[config.mk]
export PLATFORM = ihp-sg13g2
export DESIGN_NAME = comparator_iterative
export DESIGN_NICKNAME = d
export VERILOG_FILES = /design/src/rtl/comparator_pkg.sv /design/src/rtl/comparator_chunk.sv /design/src/rtl/comparator_iterative.sv
export SDC_FILE = /design/constraint.sdc
export NUM_CORES = 1
export LEC_CHECK = 0
export BUFFER_PORTS_ARGS = -buffer_cell sg13g2_buf_1
export CORE_MARGIN = 24
export CORE_UTILIZATION = 51
export DETAILED_ROUTE_END_ITERATION = 7
export HOLD_SLACK_MARGIN = 0.08
export PLACE_DENSITY = 0.76
export SLEW_MARGIN = 20
export SYNTH_ARGS = -nofsm -noshare
export SYNTH_HDL_FRONTEND = slang
export SYNTH_SLANG_ARGS = --single-unit
[constraint.sdc]
create_clock -name clk_i -period 4.1 [get_ports clk_i]
set_clock_uncertainty 0.2 [all_clocks]
set_input_delay 0.615 -clock clk_i [delete_from_list [all_inputs] [get_ports clk_i]]
set_output_delay 0.615 -clock clk_i [all_outputs]
set_load 0.02 [all_outputs]
[src/rtl/comparator_pkg.sv]
// comparator_pkg: shared types and constants for the iterative comparator.
//   comp_state_t : controller state encoding (IDLE / RUN / DONE)
//   FLAG_*       : result flag encoding, packed as {greater, equal, lesser}
package comparator_pkg;

  typedef enum logic [1:0] {
    IDLE = 2'd0,
    RUN  = 2'd1,
    DONE = 2'd2
  } comp_state_t;

  localparam int unsigned FLAG_W = 3;

  localparam logic [FLAG_W-1:0] FLAG_NONE = 3'b000;
  localparam logic [FLAG_W-1:0] FLAG_GT   = 3'b100;
  localparam logic [FLAG_W-1:0] FLAG_EQ   = 3'b010;
  localparam logic [FLAG_W-1:0] FLAG_LT   = 3'b001;

  // Map a slice compare outcome onto the one-hot result encoding.
  function automatic logic [FLAG_W-1:0] flags_from_cmp(input logic gt, input logic lt);
    if (gt) begin
      return FLAG_GT;
    end else if (lt) begin
      return FLAG_LT;
    end
    return FLAG_EQ;
  endfunction

endpackage

[src/rtl/comparator_chunk.sv]
// comparator_chunk: combinational unsigned compare of one CHUNK-bit slice.
//   a_i, b_i : slice operands
//   gt_c     : a_i > b_i
//   eq_c     : a_i == b_i
//   lt_c     : a_i < b_i
module comparator_chunk #(
  parameter int unsigned CHUNK = 8
) (
  input  logic [CHUNK-1:0] a_i,
  input  logic [CHUNK-1:0] b_i,
  output logic             gt_c,
  output logic             eq_c,
  output logic             lt_c
);

  assign gt_c = (a_i > b_i);
  assign eq_c = (a_i == b_i);
  assign lt_c = (a_i < b_i);

endmodule

[src/rtl/comparator_iterative.sv]
// comparator_iterative: multi-cycle magnitude comparator, one CHUNK-bit slice
// per cycle, most significant slice first.
//   clk_i     : clock
//   rst_n_i   : asynchronous active-low reset
//   start_i   : request, accepted only while ready_o is high
//   signed_i  : 1 = two's-complement compare, 0 = unsigned (latched at accept)
//   A_i, B_i  : operands (latched at accept)
//   ready_o   : high while idle
//   done_o    : one-cycle pulse, result flags valid
//   greater_o, equal_o, lesser_o : result flags, held until next accept
// Build option COMP_EARLY_EXIT_EN: when defined the scan stops at the first
// differing slice; otherwise every slice is scanned and the first difference
// is remembered, giving a fixed latency.
module comparator_iterative
  import comparator_pkg::*;
#(
  parameter int unsigned WIDTH = 32,
  parameter int unsigned CHUNK = 8
) (
  input  logic             clk_i,
  input  logic             rst_n_i,
  input  logic             start_i,
  input  logic             signed_i,
  input  logic [WIDTH-1:0] A_i,
  input  logic [WIDTH-1:0] B_i,
  output logic             ready_o,
  output logic             done_o,
  output logic             greater_o,
  output logic             equal_o,
  output logic             lesser_o
);

  localparam int unsigned NCHUNK = WIDTH / CHUNK;
  localparam int unsigned IDX_W  = (NCHUNK > 1) ? $clog2(NCHUNK) : 1;
  localparam logic [IDX_W-1:0] IDX_MSB = IDX_W'(NCHUNK - 1);

  comp_state_t       state_q, state_d;
  logic [WIDTH-1:0]  a_q, a_d;
  logic [WIDTH-1:0]  b_q, b_d;
  logic              signed_q, signed_d;
  logic [IDX_W-1:0]  idx_q, idx_d;
  logic [FLAG_W-1:0] flags_q, flags_d;
  logic              done_q, done_d;
  logic              ready_q, ready_d;
`ifndef COMP_EARLY_EXIT_EN
  logic              found_q, found_d;
  logic [FLAG_W-1:0] res_q, res_d;
`endif

  logic [CHUNK-1:0]  a_sl_c, b_sl_c;
  logic [CHUNK-1:0]  a_cmp_c, b_cmp_c;
  logic              gt_c, eq_c, lt_c;

  // Select the current slice of each operand.
  always_comb begin
    a_sl_c = '0;
    b_sl_c = '0;
    for (int i = 0; i < int'(NCHUNK); i++) begin
      if (idx_q == IDX_W'(i)) begin
        a_sl_c = a_q[i*CHUNK +: CHUNK];
        b_sl_c = b_q[i*CHUNK +: CHUNK];
      end
    end
  end

  // Flipping both sign bits maps two's-complement order onto unsigned order.
  always_comb begin
    a_cmp_c = a_sl_c;
    b_cmp_c = b_sl_c;
    if (signed_q && (idx_q == IDX_MSB)) begin
      a_cmp_c[CHUNK-1] = ~a_sl_c[CHUNK-1];
      b_cmp_c[CHUNK-1] = ~b_sl_c[CHUNK-1];
    end
  end

  comparator_chunk #(
    .CHUNK (CHUNK)
  ) u_chunk (
    .a_i  (a_cmp_c),
    .b_i  (b_cmp_c),
    .gt_c (gt_c),
    .eq_c (eq_c),
    .lt_c (lt_c)
  );

  // Next-state and registered-output logic.
  always_comb begin
    state_d  = state_q;
    a_d      = a_q;
    b_d      = b_q;
    signed_d = signed_q;
    idx_d    = idx_q;
    flags_d  = flags_q;
`ifndef COMP_EARLY_EXIT_EN
    found_d  = found_q;
    res_d    = res_q;
`endif

    unique case (state_q)
      IDLE: begin
        if (start_i) begin
          a_d      = A_i;
          b_d      = B_i;
          signed_d = signed_i;
          idx_d    = IDX_MSB;
          flags_d  = FLAG_NONE;
`ifndef COMP_EARLY_EXIT_EN
          found_d  = 1'b0;
          res_d    = FLAG_NONE;
`endif
          state_d  = RUN;
        end
      end

      RUN: begin
`ifdef COMP_EARLY_EXIT_EN
        if (!eq_c || (idx_q == '0)) begin
          flags_d = flags_from_cmp(gt_c, lt_c);
          state_d = DONE;
        end else begin
          idx_d = idx_q - IDX_W'(1);
        end
`else
        // Keep the first difference; later slices cannot change the verdict.
        if (!found_q && !eq_c) begin
          found_d = 1'b1;
          res_d   = flags_from_cmp(gt_c, lt_c);
        end
        if (idx_q == '0) begin
          flags_d = found_q ? res_q : flags_from_cmp(gt_c, lt_c);
          state_d = DONE;
        end else begin
          idx_d = idx_q - IDX_W'(1);
        end
`endif
      end

      DONE: begin
        state_d = IDLE;
      end

      default: begin
        state_d = IDLE;
      end
    endcase

    done_d  = (state_d == DONE);
    ready_d = (state_d == IDLE);
  end

  // State and output registers.
  always_ff @(posedge clk_i or negedge rst_n_i) begin
    if (!rst_n_i) begin
      state_q  <= IDLE;
      a_q      <= '0;
      b_q      <= '0;
      signed_q <= 1'b0;
      idx_q    <= '0;
      flags_q  <= FLAG_NONE;
      done_q   <= 1'b0;
      ready_q  <= 1'b1;
`ifndef COMP_EARLY_EXIT_EN
      found_q  <= 1'b0;
      res_q    <= FLAG_NONE;
`endif
    end else begin
      state_q  <= state_d;
      a_q      <= a_d;
      b_q      <= b_d;
      signed_q <= signed_d;
      idx_q    <= idx_d;
      flags_q  <= flags_d;
      done_q   <= done_d;
      ready_q  <= ready_d;
`ifndef COMP_EARLY_EXIT_EN
      found_q  <= found_d;
      res_q    <= res_d;
`endif
    end
  end

  assign ready_o   = ready_q;
  assign done_o    = done_q;
  assign greater_o = flags_q[2];
  assign equal_o   = flags_q[1];
  assign lesser_o  = flags_q[0];

endmodule

## Yosys cells after proc, flatten, opt, wreduce, memory -nomap -nowiden

Index checks and enable logic that the tools add are counted.

- Bits in registers: 78
- Output and inout port bits: 5
- Input port bits: 68

- Bitwise operators: 2
- $add $sub $neg: 1
- Reduce and logical (&&, ||, !) cells: 12
- Muxes and demuxes: 35
- Magnitude comparators: 2
- Equality and inequality tests: 10

Operators by type and width:

| kind | number |
|---|---|
| $mux 8 | 8 |
| $mux 3 | 8 |
| $pmux 3 s2 | 2 |
| $mux 1 | 10 |
| $reduce_and 3->1 | 3 |
| $eq 8x8->1 | 1 |
| $gt 8x8->1 | 1 |
| $lt 8x8->1 | 1 |
| $mux 2 | 4 |
| $ne 2x2->1 const B | 4 |
| $pmux 2 s2 | 2 |
| $eq 2x2->1 const B | 3 |
| $logic_not 2->1 | 3 |
| $eq 2x1->1 const B | 2 |
| $logic_and 1x1->1 | 2 |
| $logic_not 1->1 | 2 |
| $not 1->1 | 2 |
| $pmux 1 s2 | 1 |
| $reduce_and 2->1 | 1 |
| $reduce_bool 2->1 | 1 |
| $sub 2x1->2 const B | 1 |

## Longest topological paths before layout

- Depth in word-level cells: 16
- Depth in mapped cells: 9

## Hierarchy

A second synthesis with hierarchy kept.

- Cell total of the unflattened synthesis: 255
- Area, all modules: 6606.1 µm²

By module, submodules not included:

| module | cells an instance | times used | area an instance (µm²) |
|---|---|---|---|
| comparator_iterative | 223 | 1 | 6275.9 |
| comparator_chunk | 32 | 1 | 330.2 |

## Worst setup path before layout

No wires, ideal clock.

- Path type: in2reg
- Start point: input start_i
- End point: register signed_q
- Setup slack: 2324 ps
- Stages: 5
- Data arrival time: 1454 ps
- Required time: 3778 ps
- Cells stage by stage: nand2_1 nor2_1 buf_1 buf_1 mux2_1

- Cells in the longest elaborated chain, start to end: 1

Ends and longest elaborated chain:

| what | RTL line | RTL |
|---|---|---|
| start, declared | comparator_iterative.sv:22 | `input logic start_i,` |
| $reduce_and 2->1 (no source line) | - |  |
| end signal, assigned | comparator_iterative.sv:170 | `signed_q <= signed_d;` |
| end, declared | comparator_iterative.sv:40 | `logic signed_q, signed_d;` |

No other way between the ends.
A chain may end at the register's enable or synchronous reset.

## Worst setup path in the final report

- Start point: register idx_q[0]
- End point: register flags_q[1]

- Cells in the longest elaborated chain, start to end: 16
- Elaborated cells on any way between the ends: 30
- Those cells by class: order compare: 2; eq/ne: 4; mux: 19; bitwise: 2; reduce/logical: 3

Ends and longest elaborated chain:

| what | RTL line | RTL |
|---|---|---|
| start, declared | comparator_iterative.sv:41 | `logic [IDX_W-1:0] idx_q, idx_d;` |
| start signal, assigned | comparator_iterative.sv:171 | `idx_q <= idx_d;` |
| $logic_not 2->1 | comparator_iterative.sv:59, comparator_iterative.sv:129 |  |
| $mux 8 (4 in series) | comparator_iterative.sv:59 | `if (idx_q == IDX_W'(i)) begin` |
| $not 1->1 (on tied branches) | comparator_iterative.sv:71, comparator_iterative.sv:72 |  |
| $mux 1 | comparator_iterative.sv:70 | `if (signed_q && (idx_q == IDX_MSB)) begin` |
| $lt 8x8->1 | comparator_chunk.sv:18 | `assign lt_c = (a_i < b_i);` |
| $mux 1 | comparator_pkg.sv:23 | `end else if (lt) begin` |
| $mux 1 | comparator_pkg.sv:21 | `if (gt) begin` |
| $mux 1 | comparator_iterative.sv:129 | `if (idx_q == '0) begin` |
| $mux 1 | comparator_iterative.sv:99 | `unique case (state_q)` |
| $mux 3 | comparator_pkg.sv:26 | `return FLAG_EQ;` |
| $mux 3 | comparator_iterative.sv:130 | `flags_d = found_q ? res_q : flags_from_cmp(gt_c, lt_c);` |
| $mux 3 | comparator_iterative.sv:129 |  |
| $pmux 3 s2 | comparator_iterative.sv:99 |  |
| end signal, assigned | comparator_iterative.sv:172 | `flags_q <= flags_d;` |
| end, declared | comparator_iterative.sv:42 | `logic [FLAG_W-1:0] flags_q, flags_d;` |

Parallel ways exist; a longest one is shown, timed or not. The select of a mux whose other input is x is not followed.

==> run summary <==
Status - finished, violations left
Failing checks - max-fanout violations
Period utilisation layout - 51.4%
ANT cells - 0
Top post-synthesis cells by count - dfrbpq_1 (77), mux2_1 (66), nor2b_1 (15), mux4_1 (14)
Comb pwr share - 31.7%
FF+latch count, synth - 77
Die W - 162 um
Setup WS pre-CTS - 1.70 ns
Area growth from synthesis to layout - 14.0%
Vias in the first global route - 2,627
Initial Utilization - 53.2%
Max Buffers Root-to-Sink - 2
Setup TNS - 0 ns
Crit-path cells - buf_1, mux4_1, xnor2_1, nand4_1, nor4_2, nand2_1, o21ai_1, mux2_1
Synthesized area per cell - 24.7 um^2
TritonCTS clock tree - done
Power per standard cell area - 416 nW/um^2
Post-synth top area cell - dfrbpq_1
DR vias/cell - 6.39
Seq pwr share - 53.0%
Wire per inst - 31.0 um
Antenna Nets Post-Route - 0
Mapped cell area - 6630 um^2
Post-synth top area share - 56.9%
Core Footprint - 12,500 um^2
RSZ-0062 raised after global routing - false
Crit end category - register
Final Critical Period - 2.11 ns
Cell Rows - 29
Type of origin of the critical path - register
Finished Cell Area - 7560 um^2
Vias - 2,388
PortBufs - 72
Clock transition at the registers of the reported paths - 0.03 ns
Register area share after synthesis - 56.9%
Fmax - 0.475 GHz
Worst endpoint required time - 4.11 ns
Ranking of synthesized cells by area - dfrbpq_1 (57%), mux2_1 (18%), mux4_1 (8.0%)
Max Cap Violations - 0
Max-fanout violation count - 1
Tap cell count - 0
Synth Instances - 268
DIE AREA - 26,300 um^2
Worst setup margin - 1.99 ns
Clock latency at the later pin of the worst-skew pair - 0.33 ns
Root Buffer - buf_4
GR Util All Layers - 6.27%
Post-CTS setup buffers - 0
Synth cell types - 26
Crit path DAT - 2.12 ns
Final setup viols - 0
# IOs - 73
Max-slew violation count - 0
Ys flop type - dfrbpq_1
Class of the worst hold path - reg -> reg
Share of layout cells above drive strength 1 - 5.35%
# DRC - 0
Ys Warns - 1
GP Congestion - 0.509
Critical path's slowest cell - buf_1
Total Power - 3140 uW
Final count of hold timing violations - 0
Slew HR - 84.5%
Final core utilization - 60.6%
Hpwl dp - 9310 um
Count leader, synth - dfrbpq_1
Pre-antenna DRT Iters - 4
Initial antenna violation count - 0
WL final - 11,600 um
Die Y - 162 um
GRT overflow - 0
P_int - 2400 uW
Synth Net Count - 336
Iteration-0 DRC Markers - 92
Least-Margin Pin Slew - 0.388 ns
Crit Path Max Fanout - 8
Crit path kind - reg -> reg
First-pass GRT wire length - 18,200 um
Final nets - 441
Clock sinks - 77
Largest net degree at the start of global routing - 17
Sw Ratio - 23.8%
Post-Place Cell Area - 7140 um^2
H-tree depth - 4
Num CTS Buffers - 17
Switch Pwr - 748 uW
P_leak - 0.357 uW
IR drop worst, VDD - 6.10 mV
CP max stage delay - 0.35 ns
Clock Power Share - 15.3%
==> cell type report <==
class                           count  area (um^2)
Inverter                            6         32.7
Fill cell                         611         4910
Sequential cell                    77         3770
Clock inverter                      3         16.3
Multi-Input combinational cell    171         2610
Clock buffer                       17          392
Timing Repair Buffer              100          735
==> layout by cell type (no fill, tap or decap), types with 8 or more instances in the layout <==
master and n:
buf_1 99, dfrbpq_1 77, mux2_1 66, buf_8 16
nor2b_1 15, mux4_1 14, o21ai_1 11, nor2_1 11
inv_1 9, a21oi_1 9, nand2b_1 8
==> registers in the layout, indices dropped and copies added (netlist names) <==
signal / flops
a_q: 32
b_q: 32
flags_q: 3
res_q: 3
idx_q: 2
done_o: 1
found_q: 1
ready_o: 1
signed_q: 1
state_q: 1
==> layer usage <==
| metal | wire length (um) | global-route usage [%] | part of all wire (%) |
|---|---|---|---|
| Metal5 | 0 | 0 | 0 |
| Metal3 | 5230 | 10.2 | 45 |
| Metal2 | 6140 | 15.3 | 53 |
| Metal4 | 241 | 0.0517 | 2.1 |
==> power groups by stage <==
| stage | Clock, uW | Sequential, uW | Combinational [uW] |
|---|---|---|---|
| floorplan | 0 | 1620 | 878 |
| detailed placement | 0 | 1680 | 994 |
| global placement | 0 | 1670 | 976 |
| global route | 519 | 1700 | 1080 |
| CTS | 490 | 1670 | 1000 |
| finish | 481 | 1670 | 998 |
==> cells by family after synthesis <==
kind of cell	after synthesis	synth area share (%)
buffers and inverters	20	3.69
flip-flops	77	56.9
multiplexers	80	26.1
XOR/XNOR	4	0.876
AO/OA/AOI/OAI	33	5.09
AND/OR/NAND/NOR	54	7.36
==> critical path, delay by kind of cell, from the launching register on <==
| family | cells | cell delay [ns] |
|---|---|---|
| AO/OA/AOI/OAI | 1 | 0.15 |
| XOR/XNOR | 1 | 0.09 |
| buffers and inverters | 1 | 0.35 |
| flip-flops | 1 | 0.27 |
| multiplexers | 2 | 0.47 |
| AND/OR/NAND/NOR | 3 | 0.46 |
==> repair_timing <==
item                       4_1_cts  5_1_grt
resized for setup                0        0
setup endpoints to repair        0        0
hold buffers                     1        0
hold endpoints to repair         1        0
==> final timing paths <==
check	from	end	slack [ns]	depth (start not counted)
min in group asynchronous	rst_n_i	a_q[2]	0.40	1
max reg2reg	idx_q[0]	flags_q[1]	1.99	8
max	idx_q[0]	flags_q[1]	1.99	8
min	a_q[5]	a_q[5]	0.12	1
max in group asynchronous	rst_n_i	a_q[31]	2.56	4
min reg2reg	a_q[5]	a_q[5]	0.12	1
==> metrics by stage <==
step | instances | hold WS [ns]
after CTS | 374 | 0.119
after floorplan | 268 | 0.0560
after detailed placement | 353 | 0.0692
after global placement | 353 | 0.0746
final | 374 | 0.117
after global routing | 374 | 0.129
(Power assumes the default switching activity.)
